This run uses the IHP SG13G2 PDK with a modified .lib file. The gates' delay, capacitance and power values were changed, so the results differ from those of the original IHP SG13G2. The other PDK files (.lef, .gds, wire RC) are unchanged.

File: src/rtl/data_bus_ctrl.sv
// data_bus_ctrl
//   Sequences each core data-port transaction onto the data RAM or the UART TX
//   register and returns a single-cycle data_ready (qualified by bus_error).
//   Owns address decode, RAM write-enable gating, the one-cycle RAM read
//   latency, and the UART completion wait with timeout.
//
// Ports
//   clk, reset_n                      clock, async active-low reset
//   data_read_valid/data_write_valid  core request strobes (sampled in IDLE)
//   data_addr/data_write/data_write_byte  core address, write data, byte enables
//   data_read, data_ready, bus_error  registered response to the core
//   ram_addr/ram_we/ram_byte_we/ram_data_in  data RAM request (registered)
//   ram_data_out                      data RAM read data, one cycle after ram_addr
//   uart_tx_data/uart_tx_start        UART byte and one-cycle start strobe
//   uart_xfer_done                    UART finished the current byte
module data_bus_ctrl #(
  parameter int          RAM_ADDR_BITS = 14,
  parameter logic [31:0] UART_ADDR     = 32'h0001_0000,
  parameter int          UART_TIMEOUT  = 20000
) (
  input  logic                     clk,
  input  logic                     reset_n,
  input  logic                     data_read_valid,
  input  logic                     data_write_valid,
  input  logic [31:0]              data_addr,
  input  logic [31:0]              data_write,
  input  logic [3:0]               data_write_byte,
  output logic [31:0]              data_read,
  output logic                     data_ready,
  output logic                     bus_error,
  output logic [RAM_ADDR_BITS-1:0] ram_addr,
  output logic                     ram_we,
  output logic [3:0]               ram_byte_we,
  output logic [31:0]              ram_data_in,
  input  logic [31:0]              ram_data_out,
  output logic [7:0]               uart_tx_data,
  output logic                     uart_tx_start,
  input  logic                     uart_xfer_done
);

  localparam int TW = $clog2(UART_TIMEOUT + 1);
  localparam logic [TW-1:0] TMO_LAST = TW'(UART_TIMEOUT - 1);

  typedef enum logic [2:0] {
    IDLE, RAM_ACC, RAM_WAIT, UART_TX, UART_WAIT, DONE
  } state_t;

  state_t        state_q;
  logic          wr_q;     // latched direction of the accepted request
  logic [TW-1:0] timer_q;

  logic req, ram_hit, uart_hit, dec_err;

  assign req      = data_read_valid | data_write_valid;
  // RAM occupies the low 2**RAM_ADDR_BITS bytes; UART is a single exact address.
  assign ram_hit  = (data_addr >> RAM_ADDR_BITS) == 32'd0;
  assign uart_hit = data_addr == UART_ADDR;
  // Ambiguous request, UART read, or nothing mapped -> fail without touching a device.
  assign dec_err  = (data_read_valid & data_write_valid) |
                    ~(ram_hit | (uart_hit & data_write_valid));

  always_ff @(posedge clk or negedge reset_n) begin
    if (!reset_n) begin
      state_q       <= IDLE;
      wr_q          <= 1'b0;
      timer_q       <= '0;
      data_read     <= '0;
      data_ready    <= 1'b0;
      bus_error     <= 1'b0;
      ram_addr      <= '0;
      ram_we        <= 1'b0;
      ram_byte_we   <= '0;
      ram_data_in   <= '0;
      uart_tx_data  <= '0;
      uart_tx_start <= 1'b0;
    end else begin
      case (state_q)
        IDLE: begin
          if (req) begin
            wr_q <= data_write_valid;
            if (dec_err) begin
              data_read  <= '0;
              data_ready <= 1'b1;
              bus_error  <= 1'b1;
              state_q    <= DONE;
            end else if (ram_hit) begin
              // RAM request registers are loaded here so they are live in RAM_ACC.
              ram_addr    <= data_addr[RAM_ADDR_BITS-1:0];
              ram_data_in <= data_write;
              ram_byte_we <= data_write_valid ? data_write_byte : 4'b0000;
              ram_we      <= data_write_valid & (|data_write_byte);
              state_q     <= RAM_ACC;
            end else begin
              uart_tx_data  <= data_write[7:0];
              uart_tx_start <= 1'b1;
              state_q       <= UART_TX;
            end
          end
        end
        RAM_ACC: begin
          ram_we      <= 1'b0;
          ram_byte_we <= '0;
          if (wr_q) begin
            data_ready <= 1'b1;
            state_q    <= DONE;
          end else begin
            state_q <= RAM_WAIT;
          end
        end
        RAM_WAIT: begin
          data_read  <= ram_data_out;
          data_ready <= 1'b1;
          state_q    <= DONE;
        end
        UART_TX: begin
          uart_tx_start <= 1'b0;
          timer_q       <= '0;
          state_q       <= UART_WAIT;
        end
        UART_WAIT: begin
          timer_q <= timer_q + 1'b1;
          // Completion takes priority over a timeout landing in the same cycle.
          if (uart_xfer_done) begin
            data_ready <= 1'b1;
            state_q    <= DONE;
          end else if (timer_q == TMO_LAST) begin
            data_ready <= 1'b1;
            bus_error  <= 1'b1;
            state_q    <= DONE;
          end
        end
        DONE: begin
          data_ready <= 1'b0;
          bus_error  <= 1'b0;
          state_q    <= IDLE;
        end
        default: state_q <= IDLE;
      endcase
    end
  end

endmodule

File: config.mk
export PLATFORM = ihp-sg13g2
export DESIGN_NAME = data_bus_ctrl
export DESIGN_NICKNAME = d
export VERILOG_FILES = /design/src/rtl/data_bus_ctrl.sv
export SDC_FILE = /design/constraint.sdc
export NUM_CORES = 1
export LEC_CHECK = 0
export BUFFER_PORTS_ARGS = -buffer_cell sg13g2_buf_4
export CAP_MARGIN = 20
export CORE_MARGIN = 24
export CORE_UTILIZATION = 30
export CTS_CLUSTER_DIAMETER = 40
export DETAILED_ROUTE_END_ITERATION = 7
export GPL_TIMING_DRIVEN = 0
export LIB_FILES = /design/modified/sg13g2_stdcell_typ_1p20V_25C.lib
export PLACE_DENSITY = 0.58
export SLEW_MARGIN = 20
export SYNTH_ARGS = -nofsm -noshare
export SYNTH_HDL_FRONTEND = slang
export SYNTH_SLANG_ARGS = --single-unit
export TNS_END_PERCENT = 100
File: constraint.sdc
create_clock -name clk -period 2.97 [get_ports clk]
set_clock_uncertainty 0.2 [all_clocks]
set_input_delay 0.7425 -clock clk [delete_from_list [all_inputs] [get_ports clk]]
set_output_delay 0.7425 -clock clk [all_outputs]
set_load 0.005 [all_outputs]
File: ihp-sg13g2_excerpts/config.mk
# From ihp-sg13g2/config.mk (excerpt)
# The design's config.mk overrides what is set with ?=.
export DONT_USE_CELLS += \
sg13g2_lgcp_1 \
sg13g2_sighold \
sg13g2_slgcp_1 \
sg13g2_dfrbp_2
export IO_PLACER_V ?= Metal2
export IO_PLACER_H ?= Metal3
export MIN_ROUTING_LAYER    ?= Metal2
export MAX_ROUTING_LAYER    ?= Metal5
File: ihp-sg13g2_excerpts/tech.lef
# From ihp-sg13g2/lef/sg13g2_tech.lef (excerpt)
LAYER Metal2
  TYPE ROUTING ;
  DIRECTION VERTICAL ;
  PITCH 0.48 ;
  WIDTH 0.20 ;
END Metal2
LAYER Metal3
  TYPE ROUTING ;
  DIRECTION HORIZONTAL ;
  PITCH 0.42 ;
  WIDTH 0.20 ;
END Metal3
LAYER Metal4
  TYPE ROUTING ;
  DIRECTION VERTICAL ;
  PITCH 0.48 ;
  WIDTH 0.20 ;
END Metal4
LAYER Metal5
  TYPE ROUTING ;
  DIRECTION HORIZONTAL ;
  PITCH 0.42 ;
  WIDTH 0.20 ;
END Metal5
# From ihp-sg13g2/lef/sg13g2_stdcell.lef (excerpt)
SITE CoreSite
  CLASS CORE ;
  SIZE 0.48 BY 3.78 ;
END CoreSite
File: ihp-sg13g2_excerpts/setRC.tcl
# From ihp-sg13g2/setRC.tcl (excerpt)
# kohm/um and pF/um, for estimates until the routed wires are extracted.
set_layer_rc -layer Metal2 -resistance 2.53519E-03 -capacitance 1.69121E-04
set_layer_rc -layer Metal3 -resistance 1.54329E-03 -capacitance 1.82832E-04
set_layer_rc -layer Metal4 -resistance 6.31424E-04 -capacitance 1.66454E-04
set_layer_rc -layer Metal5 -resistance 6.84051E-04 -capacitance 8.57431E-05
set_wire_rc -signal -resistance 2.07259E-03 -capacitance 1.73072E-04
set_wire_rc -clock -resistance 2.48603E-03 -capacitance 1.44812E-04
File: ihp-sg13g2_excerpts/modified/cells.lib
/* modified .lib: these are not the original PDK's values */
/* Excerpt of the modified library that the flow read. Cells: for some kinds of gate, the type with
   the most instances after synthesis of the first run. Some cells of the worst setup path after
   synthesis of the first run are included. Some of that path's arcs have their delay table, with
   only the index points near the path's slews and loads. Of an arc's conditions, only those that
   set its delay on the path are kept. Further tables are examples, with their first few index
   points only. Everything else is left out. */
/* /design/modified/sg13g2_stdcell_typ_1p20V_25C.lib (modified) */
library (sg13g2_stdcell_typ_1p20V_25C) {
  delay_model : table_lookup;
  capacitive_load_unit (1,pf);
  leakage_power_unit : "1pW";
  time_unit : "1ns";
  voltage_unit : "1V";
  nom_voltage : 1.2;
  power_lut_template (POWER_7x7ds1) {
    variable_1 : input_transition_time;
    variable_2 : total_output_net_capacitance;
  }
  lu_table_template (TIMING_DELAY_7x7ds1) {
    variable_1 : input_net_transition;
    variable_2 : total_output_net_capacitance;
  }
  power_lut_template (passive_POWER_7x1ds1) {
    variable_1 : input_transition_time;
  }
  cell (sg13g2_a21oi_2) {
    area : 14.5152;
    pin (Y) {
      direction : "output";
      function : "!((A1*A2)+B1)";
      max_capacitance : 0.6;
      timing () {
        related_pin : "A1";
        timing_sense : negative_unate;
        timing_type : combinational;
        cell_fall (TIMING_DELAY_7x7ds1) {
          index_1 ("0.0966, 0.174, 0.3294");
          index_2 ("0.001, 0.0468");
          values ( \
            "0.0573515, 0.158094", \
            "0.0725988, 0.19124", \
            "0.0935532, 0.24378" \
          );
        }
      }
    }
    pin (A1) {
      direction : "input";
      capacitance : 0.00639434;
      rise_capacitance : 0.00633392;
      fall_capacitance : 0.00645476;
    }
    pin (A2) {
      direction : "input";
      capacitance : 0.00668831;
      rise_capacitance : 0.0067885;
      fall_capacitance : 0.00658812;
    }
    pin (B1) {
      direction : "input";
      capacitance : 0.00620412;
      rise_capacitance : 0.00635982;
      fall_capacitance : 0.00604842;
    }
  }
  cell (sg13g2_a22oi_1) {
    area : 10.8486;
    cell_leakage_power : 248.568;
    pin (Y) {
      direction : "output";
      function : "!((A1*A2)+(B1*B2))";
      max_capacitance : 0.3;
    }
    pin (A1) {
      direction : "input";
      capacitance : 0.00341397;
      rise_capacitance : 0.00338863;
      fall_capacitance : 0.00343932;
    }
    pin (A2) {
      direction : "input";
      capacitance : 0.00340526;
      rise_capacitance : 0.00346177;
      fall_capacitance : 0.00334876;
    }
    pin (B1) {
      direction : "input";
      capacitance : 0.00334166;
      rise_capacitance : 0.00349256;
      fall_capacitance : 0.00319077;
    }
    pin (B2) {
      direction : "input";
      capacitance : 0.00331693;
      rise_capacitance : 0.00338667;
      fall_capacitance : 0.0032472;
    }
  }
  cell (sg13g2_and2_1) {
    area : 9.072;
    cell_leakage_power : 195.406;
    pin (X) {
      direction : "output";
      function : "(A*B)";
      max_capacitance : 0.3;
      timing () {
        related_pin : "A";
        timing_sense : positive_unate;
        timing_type : combinational;
        cell_rise (TIMING_DELAY_7x7ds1) {
          index_1 ("0.0186, 0.0966");
          index_2 ("0.001, 0.0234");
          values ( \
            "0.0656345, 0.133731", \
            "0.0975023, 0.166563" \
          );
        }
      }
    }
    pin (A) {
      direction : "input";
      capacitance : 0.00200862;
      rise_capacitance : 0.00201005;
      fall_capacitance : 0.00200718;
    }
    pin (B) {
      direction : "input";
      capacitance : 0.00200353;
      rise_capacitance : 0.00204571;
      fall_capacitance : 0.00196136;
    }
  }
  cell (sg13g2_buf_1) {
    area : 7.2576;
    cell_leakage_power : 147.825;
    pin (X) {
      direction : "output";
      function : "A";
      max_capacitance : 0.3;
      timing () {
        related_pin : "A";
        timing_sense : positive_unate;
        timing_type : combinational;
        cell_rise (TIMING_DELAY_7x7ds1) {
          index_1 ("0.0186, 0.0966, 0.174");
          index_2 ("0.001, 0.0234, 0.039");
          values ( \
            "0.0342936, 0.0795673, 0.109635", \
            "0.0572523, 0.102967, 0.133084", \
            "0.0716137, 0.117838, 0.147897" \
          );
        }
      }
    }
    pin (A) {
      direction : "input";
      capacitance : 0.00203705;
      rise_capacitance : 0.00206346;
      fall_capacitance : 0.00201065;
    }
  }
  cell (sg13g2_dfrbpq_1) {
    area : 48.9888;
    cell_leakage_power : 1026.14;
    pin (Q) {
      direction : "output";
      function : "IQ";
      max_capacitance : 0.3;
      timing () {
        related_pin : "CLK";
        timing_sense : non_unate;
        timing_type : rising_edge;
        cell_rise (TIMING_DELAY_7x7ds1) {
          index_1 ("0.0186, 0.0966, 0.174");
          index_2 ("0.001, 0.0234");
          values ( \
            "0.142244, 0.201616", \
            "0.176434, 0.236329", \
            "0.199792, 0.259578" \
          );
        }
      }
    }
    pin (CLK) {
      direction : "input";
      capacitance : 0.00285277;
      rise_capacitance : 0.00305843;
      fall_capacitance : 0.00261283;
      internal_power () {
        rise_power (passive_POWER_7x1ds1) {
          index_1 ("0.0186, 0.0966");
          values ( \
            "0.0165702, 0.0159907" \
          );
        }
      }
    }
    pin (D) {
      direction : "input";
      capacitance : 0.00146221;
      rise_capacitance : 0.00145182;
      fall_capacitance : 0.00147261;
    }
    pin (RESET_B) {
      direction : "input";
      capacitance : 0.00523926;
      rise_capacitance : 0.00524949;
      fall_capacitance : 0.00523073;
    }
    ff (IQ,IQN) {
      clear : "RESET_B'";
      clocked_on : "CLK";
      next_state : "D";
    }
  }
  cell (sg13g2_inv_1) {
    area : 5.4432;
    cell_leakage_power : 138.607;
    pin (Y) {
      direction : "output";
      function : "!(A)";
      max_capacitance : 0.3;
      timing () {
        related_pin : "A";
        timing_sense : negative_unate;
        timing_type : combinational;
        cell_rise (TIMING_DELAY_7x7ds1) {
          index_1 ("0.0186, 0.0966, 0.174");
          index_2 ("0.001, 0.0234");
          values ( \
            "0.0172743, 0.0713134", \
            "0.0334601, 0.106998", \
            "0.0415458, 0.135265" \
          );
        }
      }
    }
    pin (A) {
      direction : "input";
      capacitance : 0.0026954;
      rise_capacitance : 0.00274405;
      fall_capacitance : 0.00264677;
    }
  }
  cell (sg13g2_mux2_1) {
    area : 18.144;
    cell_leakage_power : 682.359;
    pin (X) {
      direction : "output";
      function : "(!S*A0)+(S*A1)";
      max_capacitance : 0.3;
      timing () {
        related_pin : "S";
        timing_sense : negative_unate;
        timing_type : combinational;
        when : "(A0 * !A1)";
        cell_fall (TIMING_DELAY_7x7ds1) {
          index_1 ("0.0966, 0.174, 0.3294, 0.6408");
          index_2 ("0.001, 0.0234");
          values ( \
            "0.175432, 0.242757", \
            "0.197131, 0.264336", \
            "0.228258, 0.295558", \
            "0.273785, 0.34111" \
          );
        }
      }
      internal_power () {
        related_pin : "S";
        rise_power (POWER_7x7ds1) {
          index_1 ("0.0186, 0.0966");
          index_2 ("0.001, 0.0234, 0.039");
          values ( \
            "0.016429, 0.0171178, 0.0171676", \
            "0.0162636, 0.0169176, 0.0170233" \
          );
        }
      }
    }
    pin (A0) {
      direction : "input";
      capacitance : 0.0025303;
      rise_capacitance : 0.00256894;
      fall_capacitance : 0.00249165;
    }
    pin (A1) {
      direction : "input";
      capacitance : 0.002625;
      rise_capacitance : 0.00266348;
      fall_capacitance : 0.00258651;
    }
    pin (S) {
      direction : "input";
      capacitance : 0.00459578;
      rise_capacitance : 0.0046379;
      fall_capacitance : 0.00455367;
    }
  }
  cell (sg13g2_nand2_1) {
    area : 7.2576;
    cell_leakage_power : 157.616;
    pin (Y) {
      direction : "output";
      function : "!(A*B)";
      max_capacitance : 0.3;
      timing () {
        related_pin : "A";
        timing_sense : negative_unate;
        timing_type : combinational;
        cell_rise (TIMING_DELAY_7x7ds1) {
          index_1 ("0.0186, 0.0966, 0.174");
          index_2 ("0.001, 0.0234");
          values ( \
            "0.0197647, 0.0755685", \
            "0.0380239, 0.112676", \
            "0.047136, 0.142078" \
          );
        }
      }
    }
    pin (A) {
      direction : "input";
      capacitance : 0.00352083;
      rise_capacitance : 0.00357172;
      fall_capacitance : 0.00346995;
    }
    pin (B) {
      direction : "input";
      capacitance : 0.00363331;
      rise_capacitance : 0.00377716;
      fall_capacitance : 0.00348944;
    }
  }
  cell (sg13g2_nor2_1) {
    area : 7.2576;
    cell_leakage_power : 156.725;
    pin (Y) {
      direction : "output";
      function : "!(A+B)";
      max_capacitance : 0.3;
    }
    pin (A) {
      direction : "input";
      capacitance : 0.003588;
      rise_capacitance : 0.00355437;
      fall_capacitance : 0.00362163;
    }
    pin (B) {
      direction : "input";
      capacitance : 0.00344449;
      rise_capacitance : 0.00353147;
      fall_capacitance : 0.0033575;
    }
  }
  cell (sg13g2_nor3_2) {
    area : 16.3296;
    pin (Y) {
      direction : "output";
      function : "!(A+B+C)";
      max_capacitance : 0.6;
      timing () {
        related_pin : "B";
        timing_sense : negative_unate;
        timing_type : combinational;
        cell_rise (TIMING_DELAY_7x7ds1) {
          index_1 ("0.0186, 0.0966, 0.174");
          index_2 ("0.001, 0.0468");
          values ( \
            "0.0472292, 0.196658", \
            "0.0651478, 0.217896", \
            "0.0757776, 0.237013" \
          );
        }
      }
    }
    pin (A) {
      direction : "input";
      capacitance : 0.00679643;
      rise_capacitance : 0.00671881;
      fall_capacitance : 0.00687405;
    }
    pin (B) {
      direction : "input";
      capacitance : 0.00678712;
      rise_capacitance : 0.00678518;
      fall_capacitance : 0.00678906;
    }
    pin (C) {
      direction : "input";
      capacitance : 0.00657478;
      rise_capacitance : 0.00677692;
      fall_capacitance : 0.00637264;
    }
  }
  cell (sg13g2_nor4_2) {
    area : 21.7728;
    pin (Y) {
      direction : "output";
      function : "!(A+B+C+D)";
      max_capacitance : 0.6;
      timing () {
        related_pin : "C";
        timing_sense : negative_unate;
        timing_type : combinational;
        cell_rise (TIMING_DELAY_7x7ds1) {
          index_1 ("0.0186, 0.0966");
          index_2 ("0.001, 0.0468");
          values ( \
            "0.0667874, 0.267549", \
            "0.0840705, 0.286619" \
          );
        }
      }
    }
    pin (A) {
      direction : "input";
      capacitance : 0.00679548;
      rise_capacitance : 0.00671697;
      fall_capacitance : 0.00687397;
    }
    pin (B) {
      direction : "input";
      capacitance : 0.00674625;
      rise_capacitance : 0.00672578;
      fall_capacitance : 0.00676671;
    }
    pin (C) {
      direction : "input";
      capacitance : 0.00669303;
      rise_capacitance : 0.00672618;
      fall_capacitance : 0.00665988;
    }
    pin (D) {
      direction : "input";
      capacitance : 0.00653008;
      rise_capacitance : 0.00674804;
      fall_capacitance : 0.00631213;
    }
  }
  cell (sg13g2_o21ai_1) {
    area : 9.072;
    cell_leakage_power : 264.678;
    pin (Y) {
      direction : "output";
      function : "!((A1+A2)*B1)";
      max_capacitance : 0.3;
      timing () {
        related_pin : "A1";
        timing_sense : negative_unate;
        timing_type : combinational;
        cell_rise (TIMING_DELAY_7x7ds1) {
          index_1 ("0.0186, 0.0966");
          index_2 ("0.001, 0.0234, 0.039");
          values ( \
            "0.0534732, 0.178902, 0.264787", \
            "0.0762786, 0.204826, 0.290938" \
          );
        }
      }
      internal_power () {
        related_pin : "B1";
        rise_power (POWER_7x7ds1) {
          index_1 ("0.0186, 0.0966, 0.174");
          index_2 ("0.001, 0.0234");
          values ( \
            "0.00271004, 0.00353186", \
            "0.00246462, 0.00315416", \
            "0.00270189, 0.00292268" \
          );
        }
      }
    }
    pin (A1) {
      direction : "input";
      capacitance : 0.00276467;
      rise_capacitance : 0.00284063;
      fall_capacitance : 0.00268871;
    }
    pin (A2) {
      direction : "input";
      capacitance : 0.00273929;
      rise_capacitance : 0.00289258;
      fall_capacitance : 0.002586;
    }
    pin (B1) {
      direction : "input";
      capacitance : 0.0026319;
      rise_capacitance : 0.00270569;
      fall_capacitance : 0.0025581;
    }
  }
  cell (sg13g2_or4_1) {
    area : 14.5152;
    cell_leakage_power : 209.744;
    pin (X) {
      direction : "output";
      function : "(A+B+C+D)";
      max_capacitance : 0.3;
      timing () {
        related_pin : "A";
        timing_sense : positive_unate;
        timing_type : combinational;
        cell_fall (TIMING_DELAY_7x7ds1) {
          index_1 ("0.0186, 0.0966, 0.174");
          index_2 ("0.001, 0.0234");
          values ( \
            "0.197504, 0.28969", \
            "0.225261, 0.317423", \
            "0.245283, 0.338109" \
          );
        }
      }
    }
    pin (A) {
      direction : "input";
      capacitance : 0.00214792;
      rise_capacitance : 0.00215885;
      fall_capacitance : 0.00213698;
    }
    pin (B) {
      direction : "input";
      capacitance : 0.00207263;
      rise_capacitance : 0.00210177;
      fall_capacitance : 0.00204351;
    }
    pin (C) {
      direction : "input";
      capacitance : 0.00204544;
      rise_capacitance : 0.00208776;
      fall_capacitance : 0.00200314;
    }
    pin (D) {
      direction : "input";
      capacitance : 0.0019773;
      rise_capacitance : 0.00206385;
      fall_capacitance : 0.00189075;
    }
  }
  cell (sg13g2_xnor2_1) {
    area : 14.5152;
    cell_leakage_power : 313.575;
    pin (Y) {
      direction : "output";
      function : "!(A^B)";
      max_capacitance : 0.3;
      timing () {
        related_pin : "A";
        timing_sense : non_unate;
        timing_type : combinational;
        cell_rise (TIMING_DELAY_7x7ds1) {
          index_1 ("0.0186, 0.0966");
          index_2 ("0.001, 0.0234, 0.039");
          values ( \
            "0.0440608, 0.150996, 0.223841", \
            "0.0663696, 0.177052, 0.250192" \
          );
        }
      }
    }
    pin (A) {
      direction : "input";
      capacitance : 0.00652128;
      rise_capacitance : 0.00655978;
      fall_capacitance : 0.00648278;
    }
    pin (B) {
      direction : "input";
      capacitance : 0.00590244;
      rise_capacitance : 0.00592715;
      fall_capacitance : 0.00587773;
    }
  }
}
(results with the modified .lib)
== Word level (Yosys, flattened, before mapping) ==
Cells that the tools add are included.
Storage, ports and cells
  register bits after elaboration: 113
  bits of input ports: 105
  word-level logic and storage cells: 88
Operators by class
  $add $sub $neg: 1
  equality and inequality tests: 16
  mux-type cells: 32
  bitwise gates (word level): 9
  reduce and logical (&&, ||, !) cells: 18
Operators by type and width (number)
  32-bit 2-to-1 mux: 2
  32-bit one-hot mux with 2 select lines: 1
  32-bit by 17-bit == test with 1-bit output, second input constant: 1
  32-bit logical NOT: 1
  15-bit one-hot mux with 2 select lines: 1
  4-bit 2-to-1 mux: 4
  2-bit inequality test, second input constant: 8
  4-bit AND reduction: 4
  15-bit by 1-bit adder with 15-bit output, second input constant: 1
  15-bit == test, second input constant: 1
  3-bit 2-to-1 mux: 5
  3-bit one-hot mux with 5 select lines: 1
  1-bit 2-to-1 mux: 12
  5-bit AND reduction: 2
  4-bit one-hot mux with 2 select lines: 1
  2-bit nonzero test: 4
  3-bit by 2-bit == test with 1-bit output, second input constant: 2
  3-bit == test, second input constant: 2
  1-bit one-hot mux with 5 select lines: 1
  5-bit nonzero test: 1
  1-bit one-hot mux with 2 select lines: 2
  2-bit AND reduction: 2
  4-bit OR reduction: 1
  1-bit bitwise AND: 3
  9 further kinds: 13

== Depth between registers and ports, before layout ==
Gate-level depths: netlist of the first run.
  depth in word-level cells: 8
  gate-level depth with buffers: 8
  gate-level depth less buffers: 5

== Worst setup path before layout of the first run ==
No wires, ideal clock.
  path type: input-to-reg
  from: in data_addr[11]
  to: reg uart_tx_data[0]
  data arrival time: 1.551 ns
  data required time: 2.659 ns
  path slack: 1.108 ns
  stages on the path: 5
  path buffers: 0
  path through: or4_1 nor4_2 a21oi_2 nor3_2 mux2_1
On the way
  longest elaborated chain between the ends: 7
RTL lines
  from (decl): line 25  | input logic [31:0] data_addr,
  32-bit by 17-bit == test with 1-bit output: line 57  | assign uart_hit = data_addr == UART_ADDR;
  1-bit bitwise AND: line 60  | ~(ram_hit | (uart_hit & data_write_valid));
  1-bit OR: line 60
  1-bit NOT: line 60
  1-bit OR: line 59  | assign dec_err = (data_read_valid & data_write_valid) |
  1-bit NOT (no source line)
  4-bit AND reduction (no source line)
  to (signal assigned): line 94  | uart_tx_data <= data_write[7:0];
  to (decl): line 36  | output logic [7:0] uart_tx_data,
Every way passes these cells.
A chain may end at the register's enable or synchronous reset.

== Worst setup path in the final report of the first run ==
  from: in data_addr[18]
  to: reg ram_addr[8]
On the way
  longest elaborated chain between the ends: 7
  elaborated cells between the ends (all ways): 8
  classes of those cells: 1 x eq/ne; 5 x bitwise; 2 x reduce/logical
RTL lines
  32-bit by 17-bit == test with 1-bit output: line 57
  1-bit bitwise AND: line 60
  1-bit OR: line 60
  1-bit NOT: line 60
  1-bit OR: line 59
  1-bit NOT (no source line)
  4-bit AND reduction (no source line) (*)
  to (signal assigned): line 88  | ram_addr <= data_addr[RAM_ADDR_BITS-1:0];
  to (decl): line 31  | output logic [RAM_ADDR_BITS-1:0] ram_addr,
Every way passes the cells marked *; elsewhere a longest branch is shown, timed or not.

== The excerpt's cells in the synthesized netlist of the first run ==
Cells by type
  dfrbpq_1: number 113, total area 5535.7 µm²
  o21ai_1: number 68, total area 616.9 µm²
  mux2_1: number 54, total area 979.8 µm²
  nand2_1: number 53, total area 384.7 µm²
  a22oi_1: number 33, total area 358.0 µm²
  buf_1: number 31, total area 225.0 µm²
  nor2_1: number 16, total area 116.1 µm²
  inv_1: number 12, total area 65.3 µm²
  or4_1: number 6, total area 87.1 µm²
  and2_1: number 6, total area 54.4 µm²
  nor4_2: number 4, total area 87.1 µm²
  nor3_2: number 4, total area 65.3 µm²
  a21oi_2: number 2, total area 29.0 µm²
  xnor2_1: number 1, total area 14.5 µm²
  other types (13): number 68, total area 707.6 µm²
  total: number 471, total area 9326.6 µm²

== Cell delays on the worst setup path before layout of the first run ==
No wires, ideal clock.
Launch
  path type: input-to-reg
  arrival at the input port: 0.7425 ns
Arcs
  or4_1: timing arc A -> X, edge in and out fall -> fall, input transition 0.0000 ns, load capacitance 0.0067 pF, cell delay 0.2142 ns
  nor4_2: timing arc C -> Y, edge in and out fall -> rise, input transition 0.0570 ns, load capacitance 0.0093 pF, cell delay 0.1119 ns
  a21oi_2: timing arc A1 -> Y, edge in and out rise -> fall, input transition 0.1036 ns, load capacitance 0.0164 pF, cell delay 0.0932 ns
  nor3_2: timing arc B -> Y, edge in and out fall -> rise, input transition 0.0706 ns, load capacitance 0.0391 pF, cell delay 0.1855 ns
  mux2_1: timing arc S -> X, edge in and out rise -> fall, input transition 0.2021 ns, load capacitance 0.0015 pF, cell delay 0.2042 ns
End of the path
  data arrival time: 1.5514 ns
  data required time: 2.6590 ns
  path slack: 1.1076 ns

(results with the modified .lib)
==> results.txt, run 1 <==
The run finished, with violations left. The final reports fail on fanout limit. The first-pass GRT wire length came out at 37100 um. The placed cell area came out at 12500 um2. The remaining design rule violation count came out at 0.

The total overflow left after global routing is 0. After clock tree synthesis, the clock-pin slew on the worst setup and hold paths is 0.02 ns. The total negative slack for setup checks came out at 0 ns. The number of max-fanout violations in the final report is 1.

The area of the mapped netlist came out at 9330 um2. After legalization and detailed placement, the total HPWL measured 19900 um. The floorplan step defined a die boundary enclosing 50300 um2.

The width of the chip came out at 224 um. The largest net degree at the start of global routing is 17. STA classifies the critical path endpoint as a flip-flop.

The global-route usage over all layers is 6.52%. 199 I/O pins were placed. TritonCTS built the clock tree. After layout, the worst path uses 66.0% of the clock period. The time the final worst path needs with I/O delays and setup is 1.96 ns. The post-cts gate resize count came out at 0.

The net count of the finished layout is 868. Setup repair after global routing left no endpoint under its margin. The number of hold violations in the final report came to 0.

After synthesis, flip-flops and latches occupy 59.4% of the total area. Across the run, the number of max-cap violations was 0. The area of the core came out at 30000 um2. The power density normalized to cell area is 531 nW/um2.

The slew of the pin with the lowest slew margin came out at 0.284 ns. Sorting the synthesized cells by area gives the leading types as sg13g2_dfrbpq_1 (59%), sg13g2_mux2_1 (11%), sg13g2_o21ai_1 (6.6%), sg13g2_nand2_1 (4.1%), sg13g2_a22oi_1 (3.8%). The number of global-route vias before repair came to 4958. The final worst setup slack is 1.01 ns. The congestion estimate from routability-driven global placement came to 0.608. After technology mapping, the gate count stands at 471. The count of fill cells added during filler insertion is 1743. The number of clock buffers added by TritonCTS is 49. The total nets after synthesis is 576. The static power due to leakage came out at 1720 nW. Counting flops and latches in the post-synthesis netlist gives 113. Dividing the detail-routed wire length by the instance count gives 31.6 um. The total iterations of the first detailed-routing run came out at 4.

The number of pins with negative max-slew slack in the final report is 0. The cell count after placement came out at 712. The worst setup path is launched from an input pin. The initial utilization of the core area, before any placement, comes to 31.1%. The total number of vias is 4462. Buffers added to address setup during post-CTS repair amount to 0. In this run the worst hold path is classified as flip-flop to flip-flop.

The worst setup slack for register-to-register paths came out at 1.54 ns. VDD sags by at most 14.0 mV. In this run the critical register-to-register path is launched from state_q[1]. The initial antenna violation count came out at 0. The number of antenna cells inserted is 0. The share of the core filled with cells in the final layout came out at 47.0%. The endpoint of the worst register-to-register path is ram_addr[8].

The data required time of the critical path is 2.89 ns. The headroom to the max-slew limit is 88.7%. Timing analysis after detailed placement gives a worst setup slack of 0.744 ns. For hold timing, the worst endpoint is ram_byte_we[2]. Counting instances, the worst hold path has a depth of 2. The number of input and output port buffers inserted is 196. The arrival time of the worst setup path is 1.88 ns.

Of the cells placed in the final design, the portion with a size suffix greater than 1 is 33.6%. The mean area per synthesized cell is 19.8 um2. The die outline height is 224 um.

The maximum level of the CTS H-tree is 5. Summed over all instances, the cell type with the most area after synthesis is sg13g2_dfrbpq_1. The number of cell rows came out at 45. The synthesis-to-layout area growth came out at 51.0%. The number of tap cells inserted is 0.

The share of Yosys cell area claimed by the top area cell type is 59.4%. The longest clock path from root to sink contains 3 buffers. Using the TritonRoute via totals, the vias-per-cell ratio works out to 5.75. Along the worst path, the maximum fanout reaches 8.

The first routing iteration left 180 violations. The number of clock sinks is 113. The number of hold buffers added after CTS is 0. For this run, the number of Yosys warnings is 1. The final non-filler cell total came out at 776. Measured in cells, the most critical reg-to-reg path has a length of 9. The cell at the root of the clock tree is sg13g2_buf_8. At the later pin of the worst-skew pair, clock insertion delay measures 0.23 ns. The type of the worst setup path is input pin to flip-flop. Static timing analysis puts the maximum clock frequency at 510 MHz.

The setup violation total in the final timing report came out at 0. The finished layout cell area is 14100 um2. The distinct cell type count after synthesis came out at 27. The worst hold path begins at ram_byte_we[2]. Wires add up to 24500 um. Once detail routing completed, the nets flagged for antenna violations numbered 0.
==> area by class of cell <==
| cell class | instances | area, um2 | area share [%] |
|---|---|---|---|
| multi-input cells | 309 | 3410 | 24.2 |
| flip-flops and latches | 113 | 5540 | 39.3 |
| clock inverters | 15 | 81.6 | 0.580 |
| plain buffers | 37 | 312 | 2.22 |
| repair buffers | 241 | 3170 | 22.5 |
| clock buffers | 49 | 1500 | 10.7 |
| inverters | 12 | 65.3 | 0.464 |
==> cells by family after synthesis <==
| family | after synthesis | share of synthesized area (%) |
|---|---|---|
| AO/OA/AOI/OAI | 120 | 12.7 |
| multiplexers | 54 | 10.5 |
| flip-flops | 113 | 59.4 |
| AND/OR/NAND/NOR | 134 | 13.2 |
| buffers and inverters | 49 | 4.05 |
| XOR/XNOR | 1 | 0.156 |
==> routing by layer <==
| metal | share of wire [%] | global-route usage [%] | up-vias | wire length [um] |
|---|---|---|---|---|
| Metal5 | 0 | 0 | - | 0 |
| Metal2 | 47 | 14.2 | 2050 | 11500 |
| Metal1 | - | - | 2370 | - |
| Metal3 | 52 | 12.0 | 42 | 12700 |
| Metal4 | 1.1 | 0.129 | 0 | 264 |
==> per-stage QoR <==
stage	hold WS (ns)	power, mW
after floorplan	0.0376	4.38
final	0.0530	7.49
after global routing	0.0653	7.74
after global placement	0.0497	4.93
after detailed placement	0.0521	4.99
after CTS	0.0567	7.52
==> worst max-delay path: stages <==
cell and delay, ns:
sg13g2_buf_4 0.04, sg13g2_nor4_2 0.10, sg13g2_nand3_1 0.16, sg13g2_nor2_1 0.17
sg13g2_nand3_1 0.10, sg13g2_buf_4 0.07, sg13g2_buf_1 0.12, sg13g2_buf_4 0.08
sg13g2_buf_1 0.13, sg13g2_mux2_1 0.17
==> Yosys cell counts <==
master,instances
sg13g2_inv_1,12
sg13g2_xnor2_1,1
sg13g2_a221oi_1,2
sg13g2_nor2b_1,5
sg13g2_a21oi_1,11
sg13g2_o21ai_1,68
sg13g2_nor2_1,16
sg13g2_buf_1,31
sg13g2_nor4_1,6
sg13g2_nor3_2,4
sg13g2_nand2b_1,5
sg13g2_nor3_1,3
sg13g2_nand3_1,13
sg13g2_nand3b_1,1
sg13g2_dfrbpq_1,113
sg13g2_nor4_2,4
sg13g2_and2_1,6
sg13g2_mux2_1,54
sg13g2_and3_1,3
sg13g2_buf_4,6
sg13g2_nand4_1,4
sg13g2_or2_1,5
sg13g2_a21oi_2,2
sg13g2_or4_1,6
sg13g2_a21o_1,4
sg13g2_nand2_1,53
sg13g2_a22oi_1,33
==> worst max-delay path by stage <==
stage                   from         endpoint  slack [ns]  cells past startpoint
6_report       data_addr[18]      ram_addr[8]        1.01                     10
5_1_grt        data_addr[26]     ram_addr[11]        0.92                     10
4_1_cts        data_addr[18]      ram_addr[8]        0.99                     10
3_5_place_dp   data_addr[18]     ram_addr[10]        0.74                     10
3_3_place_gp   data_addr[10]  uart_tx_data[3]        0.87                      6
2_1_floorplan  data_addr[11]  uart_tx_data[0]        1.11                      5
==> registers in the layout, indices dropped and copies added, names as in the netlist <==
name,count
data_read,32
ram_data_in,32
timer_q,15
ram_addr,14
uart_tx_data,8
ram_byte_we,4
state_q,3
bus_error,1
data_ready,1
ram_we,1
uart_tx_start,1
wr_q,1
==> cell usage in the layout (no fill, tap or decap), drive strengths merged <==
cell    netlist  routed
nor3          7       7
nand2        53      53
a221oi        2       2
a21o          4       4
or4           6       6
dfrbpq      113     113
a21oi        13      13
nor2         16      16
nand3b        1       1
and2          6       6
nor4         10      10
o21ai        68      68
xnor2         1       1
nand3        13      13
inv          12      27
nand4         4       4
nand2b        5       5
or2           5       5
mux2         54      54
and3          3       3
a22oi        33      33
buf          37     327
nor2b         5       5
==> power breakdown <==
part	total, mW	switching (mW)	internal (mW)
registers	3.78	0.128	3.65
logic	1.19	0.498	0.691
clock network	2.52	0.610	1.91
Note: power is estimated with default switching activity, not from simulation.
==> run 2, diff against run 1 <==
Settings changed: PLACE_DENSITY 0.58 to 0.6.
Clock period 2.97 ns to 1.76 ns, I/O delays scaled along.
(results with the modified .lib)
==> results.txt, run 2 (synthesis gave the netlist of run 1 again) <==
The number of hold buffers added after CTS came out at 0. The setup violation total in the final timing report is 0. The flow ran to the end, but the final reports show violations. The wire length reported by the detailed router came out at 25400 um. The max-capacitance violation count came out at 0.

The final layout contains 869 nets. The remaining design rule violation count is 0. CTS saw 113 sinks. The clock tree buffer depth is 3. For this run, the detailed router's first-pass iteration total came to 4.

The flow inserted 0 tap cells. The maximum level of the CTS H-tree came out at 5. The clock buffer count from CTS is 49. The number of max-fanout violations in the final report is 1. The top fanout value on the critical path is 8. Counting stages on the worst path, the most repeated cell is sg13g2_buf_4. The largest registers in the layout are data_read x32, ram_data_in x32, timer_q x15. The fraction of final layout cells sized beyond drive strength 1 came out at 33.7%. The die outline height came out at 224 um. At the end of routability-driven placement, the weighted congestion stood at 0.613. Setup repair after global routing left no endpoint under its margin. In this design, the largest share of critical-path delay is due to simple AND/OR/NAND/NOR gates. The static power due to leakage came out at 1730 nW. The initial antenna violation count came to 0. The detailed router finished its first iteration with 193 violations. The initial core utilization is 31.1%.

The worst setup path is launched from an input pin. The longest individual stage delay on the worst path is 0.19 ns. The clock transition time at the flip-flop clock pins of the worst setup and hold paths is 0.02 ns. The total half-perimeter wirelength after legalization and detailed placement came out at 20300 um.

The library cells used most frequently in the layout, excluding fill and tap cells, are sg13g2_buf_4 (202), sg13g2_dfrbpq_1 (113), sg13g2_buf_1 (77), sg13g2_o21ai_1 (68), sg13g2_mux2_1 (54). The number of hold violations in the final report is 0. The root buffer cell chosen for the clock tree is sg13g2_buf_8. The total buffers and inverters traversed by the critical path came out at 5.

The number of vias per cell came out at 5.86. The checks that failed: fanout limit. The first global-routing pass estimated 37900 um of wire. The worst slack at placement is -0.157 ns. The global-route usage over all layers came out at 6.68%. The die area is 50300 um2. The data required time of the critical path is 1.68 ns. Buffers added to address setup during post-CTS repair amount to 0. The final worst setup slack came out at 0.138 ns. The share of the core filled with cells in the final layout is 47.0%. The number of cell rows came out at 45. The power density normalized to cell area is 897 nW/um2. The time the final worst path needs with I/O delays and setup is 1.62 ns. At the pin with the least slew margin, the transition time is 0.265 ns. The number of global-route vias before repair is 4987. The achievable frequency came out at 617 MHz.

The insertion delay of the later-clocked pin in the worst-skew pair came out at 0.23 ns. The maximum ir drop on the vdd rail is 16.1 mV. Entering global routing, the biggest net connects 17 pins. The synthesis-to-layout area growth came out at 51.1%. The slowest stage of the critical path belongs to the cell sg13g2_nand3_1. The number of antenna cells inserted is 0. Walking the worst path, the cells encountered are buf_4 > nor4_2 > nand3_1 > nor2_2 > nand3_1 > buf_4 > buf_1 > buf_4 > buf_1 > mux2_1.

The total number of vias came out at 4551. TritonCTS built the clock tree. The worst setup path is captured at a flip-flop.

After global routing the overflow that remains totals 0. Dividing the detail-routed wire length by the instance count gives 32.6 um. Once detail routing completed, the nets flagged for antenna violations numbered 0.

The width of the chip came out at 224 um. Leaving out fill and tap cells, the most frequent cell in the layout is sg13g2_buf_4. The type of the worst setup path is input pin to flip-flop. The number of input and output port buffers inserted came out at 196.

The fraction of the cycle the final worst path needs is 92.1%. Post-CTS repair changed the size of 0 cells. Measured against its own limit, the worst slew margin works out to 89.4%. The number of pins with negative max-slew slack in the final report is 0. The area of the core is 30000 um2. For this design the top-level I/O count stands at 199. The arrival time of the worst setup path is 1.54 ns. The path class of the tightest hold or removal check is flip-flop to flip-flop.
-- run 2: changes by cell type in the layout (fill, tap and decap cells not counted) --
cell,before,now
sg13g2_nor2_1,16,15
sg13g2_nor2_2,0,1
sg13g2_buf_1,76,77
-- run 2: per-layer routing --
metal / routed length [um] / share of wire (%) / track usage, % / vias up
Metal5: 0 / 0 / 0 / -
Metal4: 237 / 0.93 / 0 / 0
Metal3: 12700 / 50 / 11.9 / 66
Metal2: 12400 / 49 / 15.2 / 2106
Metal1: - / - / - / 2379
-- run 2: worst register-to-register path, stage delays in order, from the launching register on --
cell             delay (ns)
sg13g2_dfrbpq_1        0.14
sg13g2_buf_1           0.07
sg13g2_nor3_2          0.16
sg13g2_nor2b_1         0.11
sg13g2_nand3_1         0.08
sg13g2_buf_4           0.06
sg13g2_buf_1           0.12
sg13g2_buf_4           0.08
sg13g2_buf_1           0.12
sg13g2_mux2_1          0.17
-- run 2: stage by stage --
step	hold slack (ns)	setup TNS [ns]	instance area (um2)	cells	power [mW]
2_1_floorplan	0.0376	0	9330	471	7.39
3_3_place_gp	0.0499	-0.327	12200	667	8.30
3_5_place_dp	0.0547	-5.00	12500	713	8.42
4_1_cts	0.0606	0	14100	777	12.7
5_1_grt	0.0732	0	14100	777	13.1
6_report	0.0564	0	14100	777	12.6
-- run 2: where the power goes --
| part | total [mW] | internal (mW) | switching (mW) |
|---|---|---|---|
| clock | 4.25 | 3.22 | 1.04 |
| sequential | 6.39 | 6.16 | 0.226 |
| combinational | 2.00 | 1.17 | 0.835 |
-- run 2: path summary, 6_finish.rpt --
path	from	to	slack, ns	cells after the start
setup reg to reg	state_q[1]	ram_addr[7]	0.33	9
hold / removal	ram_byte_we[3]	ram_byte_we[3]	0.06	2
hold reg to reg	ram_byte_we[3]	ram_byte_we[3]	0.06	2
setup / recovery	data_addr[18]	ram_addr[7]	0.14	10
max in group asynchronous	reset_n	ram_data_in[24]	0.57	5
min in group asynchronous	reset_n	wr_q	0.43	3
-- run 2: area by class of cell --
cell class | count | area, um2
Fill cell | 1710 | 15900
Sequential cell | 113 | 5540
Multi-Input combinational cell | 309 | 3420
Timing Repair Buffer | 242 | 3180
Clock buffer | 49 | 1500
Buffer | 37 | 312
Clock inverter | 15 | 81.6
Inverter | 12 | 65.3
==> run 3, diff against run 2 <==
Settings changed: CORE_ASPECT_RATIO set to 1.75.
(results with the modified .lib)
==> results.txt, run 3 (synthesis gave the netlist of run 1 again) <==
Traced cell by cell, the critical path runs through buf_4 > nor4_1 > nand2_2 > nor2_2 > nand3_1 > buf_4 > buf_1 > buf_4 > buf_1 > mux2_1. The worst hold path passes through 2 cells. The data required time of the critical path came out at 1.68 ns. The largest net degree at the start of global routing came out at 17.

For the pin with the worst max-slew slack, the measured transition is 0.308 ns. The residual overflow from global routing came out at 0. The number of max-fanout violations in the final report is 1. Clock-pin slew was measured on the worst setup and hold paths at 0.02 ns. The number of cell rows came out at 61. The width of the chip came out at 181 um. The number of pins with negative max-slew slack in the final report came out at 0. Detailed placement finished with a half-perimeter wire length of 21100 um. Setup slack closes at 0.129 ns. The initial antenna violation count is 0. The total iterations of the first detailed-routing run came out at 4. The worst slack at placement came out at -0.275 ns. The synthesis-to-layout area growth came out at 51.4%. The time the final worst path needs with I/O delays and setup came out at 1.63 ns. The clock buffer count from CTS is 49.

The power density normalized to cell area came out at 893 nW/um2. The insertion delay of the later-clocked pin in the worst-skew pair came out at 0.23 ns. The finished layout cell area came out at 14100 um2. On the worst path, the slowest cell contributes a delay of 0.19 ns. The max-capacitance violation count came out at 0.

The arrival time of the worst setup path is 1.55 ns. The type of destination of the critical path is a flip-flop. The clock tree from TritonCTS is built.

The cell family with the largest share of critical-path delay is simple AND/OR/NAND/NOR gates. Setup repair after global routing left no endpoint under its margin. After detailed routing, the number of remaining DRC violations is 0. In the final design database the tool counted 871 nets.

Leaving out fill and tap cells, the most frequent cells in the layout are sg13g2_buf_4 (203), sg13g2_dfrbpq_1 (113), sg13g2_buf_1 (78), sg13g2_o21ai_1 (68), sg13g2_mux2_1 (54). Using the TritonRoute via totals, the vias-per-cell ratio works out to 5.92. The checks that failed: fanout limit. The area of the core came out at 30700 um2. The number of clock sinks came out at 113. The flow ran to the end, but the final reports show violations. In this run the static leakage power is 1790 nW. The placer's final routability congestion estimate came out at 0.609. The number of tap cells inserted is 0.

The number of antenna cells inserted is 0. The top-level port count came out at 199. After detailed routing, the average wire length per cell comes to 33.0 um.

The depth of the worst register-to-register path came out at 9. The initial core utilization came out at 30.4%. The cell sitting at the root of the clock tree is a sg13g2_buf_8. Hold repair after CTS inserted 0 buffers.

The remaining antenna violation count came out at 0. The global-route usage over all layers came out at 6.83%. The achievable frequency came out at 613 MHz. The leading cell type in the layout, fill and taps excluded is sg13g2_buf_4. The placed instances occupy a cell area of 12500 um2. The wire length reported by the detailed router is 25700 um. The class of the worst hold path is flip-flop to flip-flop. The maximum level of the CTS H-tree came out at 5. The number of global-route vias before repair came out at 4892. The most frequent cell on the critical path is sg13g2_buf_4. Setup violations remaining at the end of the flow were counted as 0. The critical path is of the input pin to flip-flop type. The top fanout value on the critical path is 8.

The die covers 51000 um2. The fraction of the cycle the final worst path needs is 92.6%. In this run the tightest slew margin relative to its limit is 87.7%.

The maximum ir drop on the vdd rail is 13.6 mV. The die is 281 um tall. The longest clock path from root to sink contains 3 buffers. The number of input and output port buffers inserted came out at 196.

The worst setup path is launched from an input pin. The critical path depth came out at 10. The fraction of final layout cells sized beyond drive strength 1 came out at 33.9%. The number of DRC violations after detailed-routing iteration 0 came out at 221. The largest registers in the layout are data_read x32, ram_data_in x32, timer_q x15. The total number of vias came out at 4609. The number of hold violations in the final report is 0. Among all stages on the critical path, the largest delay is contributed by sg13g2_nor4_1. The total buffers and inverters traversed by the critical path came out at 5.

The first global-routing pass estimated 38200 um of wire.
run 3: changes by cell type in the layout (fill, tap and decap cells not counted), sizes merged:
cell  change
buf       +2
run 3: layer usage:
| layer | track usage [%] | vias up | part of all wire, % | wire [um] |
|---|---|---|---|---|
| Metal3 | 10.6 | 90 | 45 | 11600 |
| Metal1 | - | 2388 | - | - |
| Metal4 | 0.225 | 0 | 3.7 | 939 |
| Metal5 | 0 | - | 0 | 0 |
| Metal2 | 17.1 | 2131 | 51 | 13100 |
run 3: metrics by stage:
stage                     hold slack, ns  util, %  setup TNS, ns  instances  power (mW)
final                             0.0575     46.1              0        779        12.6
after global routing              0.0713     46.1              0        779        13.0
after CTS                         0.0619     46.0              0        779        12.7
after detailed placement          0.0550     40.8         -10.07        713        8.43
after global placement            0.0501     39.7          -1.03        667        8.28
after floorplan                   0.0376        -              0        471        7.39
run 3: power by group:
| part | internal [mW] | switching, mW | total (mW) |
|---|---|---|---|
| logic | 1.17 | 0.850 | 2.02 |
| clock network | 3.21 | 0.995 | 4.21 |
| registers | 6.16 | 0.220 | 6.38 |
run 3: layout make-up:
class                   count  area (um2)
fillers                  1786       16500
clock inverters            15        81.6
inverters                  12        65.3
clock buffers              49        1500
multi-input cells         309        3420
repair buffers            244        3200
flip-flops and latches    113        5540
plain buffers              37         312
run 3: tightest hold or removal path: stages (launching register included):
cell and delay (ns):
sg13g2_dfrbpq_1 0.15, sg13g2_inv_1 0.03, sg13g2_o21ai_1 0.05
run 3: path summary, 6_finish.rpt:
check	from	endpoint	slack [ns]
worst min register to register	ram_byte_we[3]	ram_byte_we[3]	0.06
max in group asynchronous	reset_n	ram_data_in[16]	0.69
min in group asynchronous	reset_n	data_read[18]	0.40
worst max register to register	state_q[1]	ram_data_in[6]	0.29
worst min-delay path	ram_byte_we[3]	ram_byte_we[3]	0.06
worst max-delay path	data_addr[26]	ram_data_in[6]	0.13
run 3: what timing repair did:
action | CTS | global route
resized for setup | 0 | 2
pin swaps | 1 | 0
setup buffers | 2 | 0
hold endpoints to repair | 0 | 0
endpoints found under the setup margin | 14 | 32
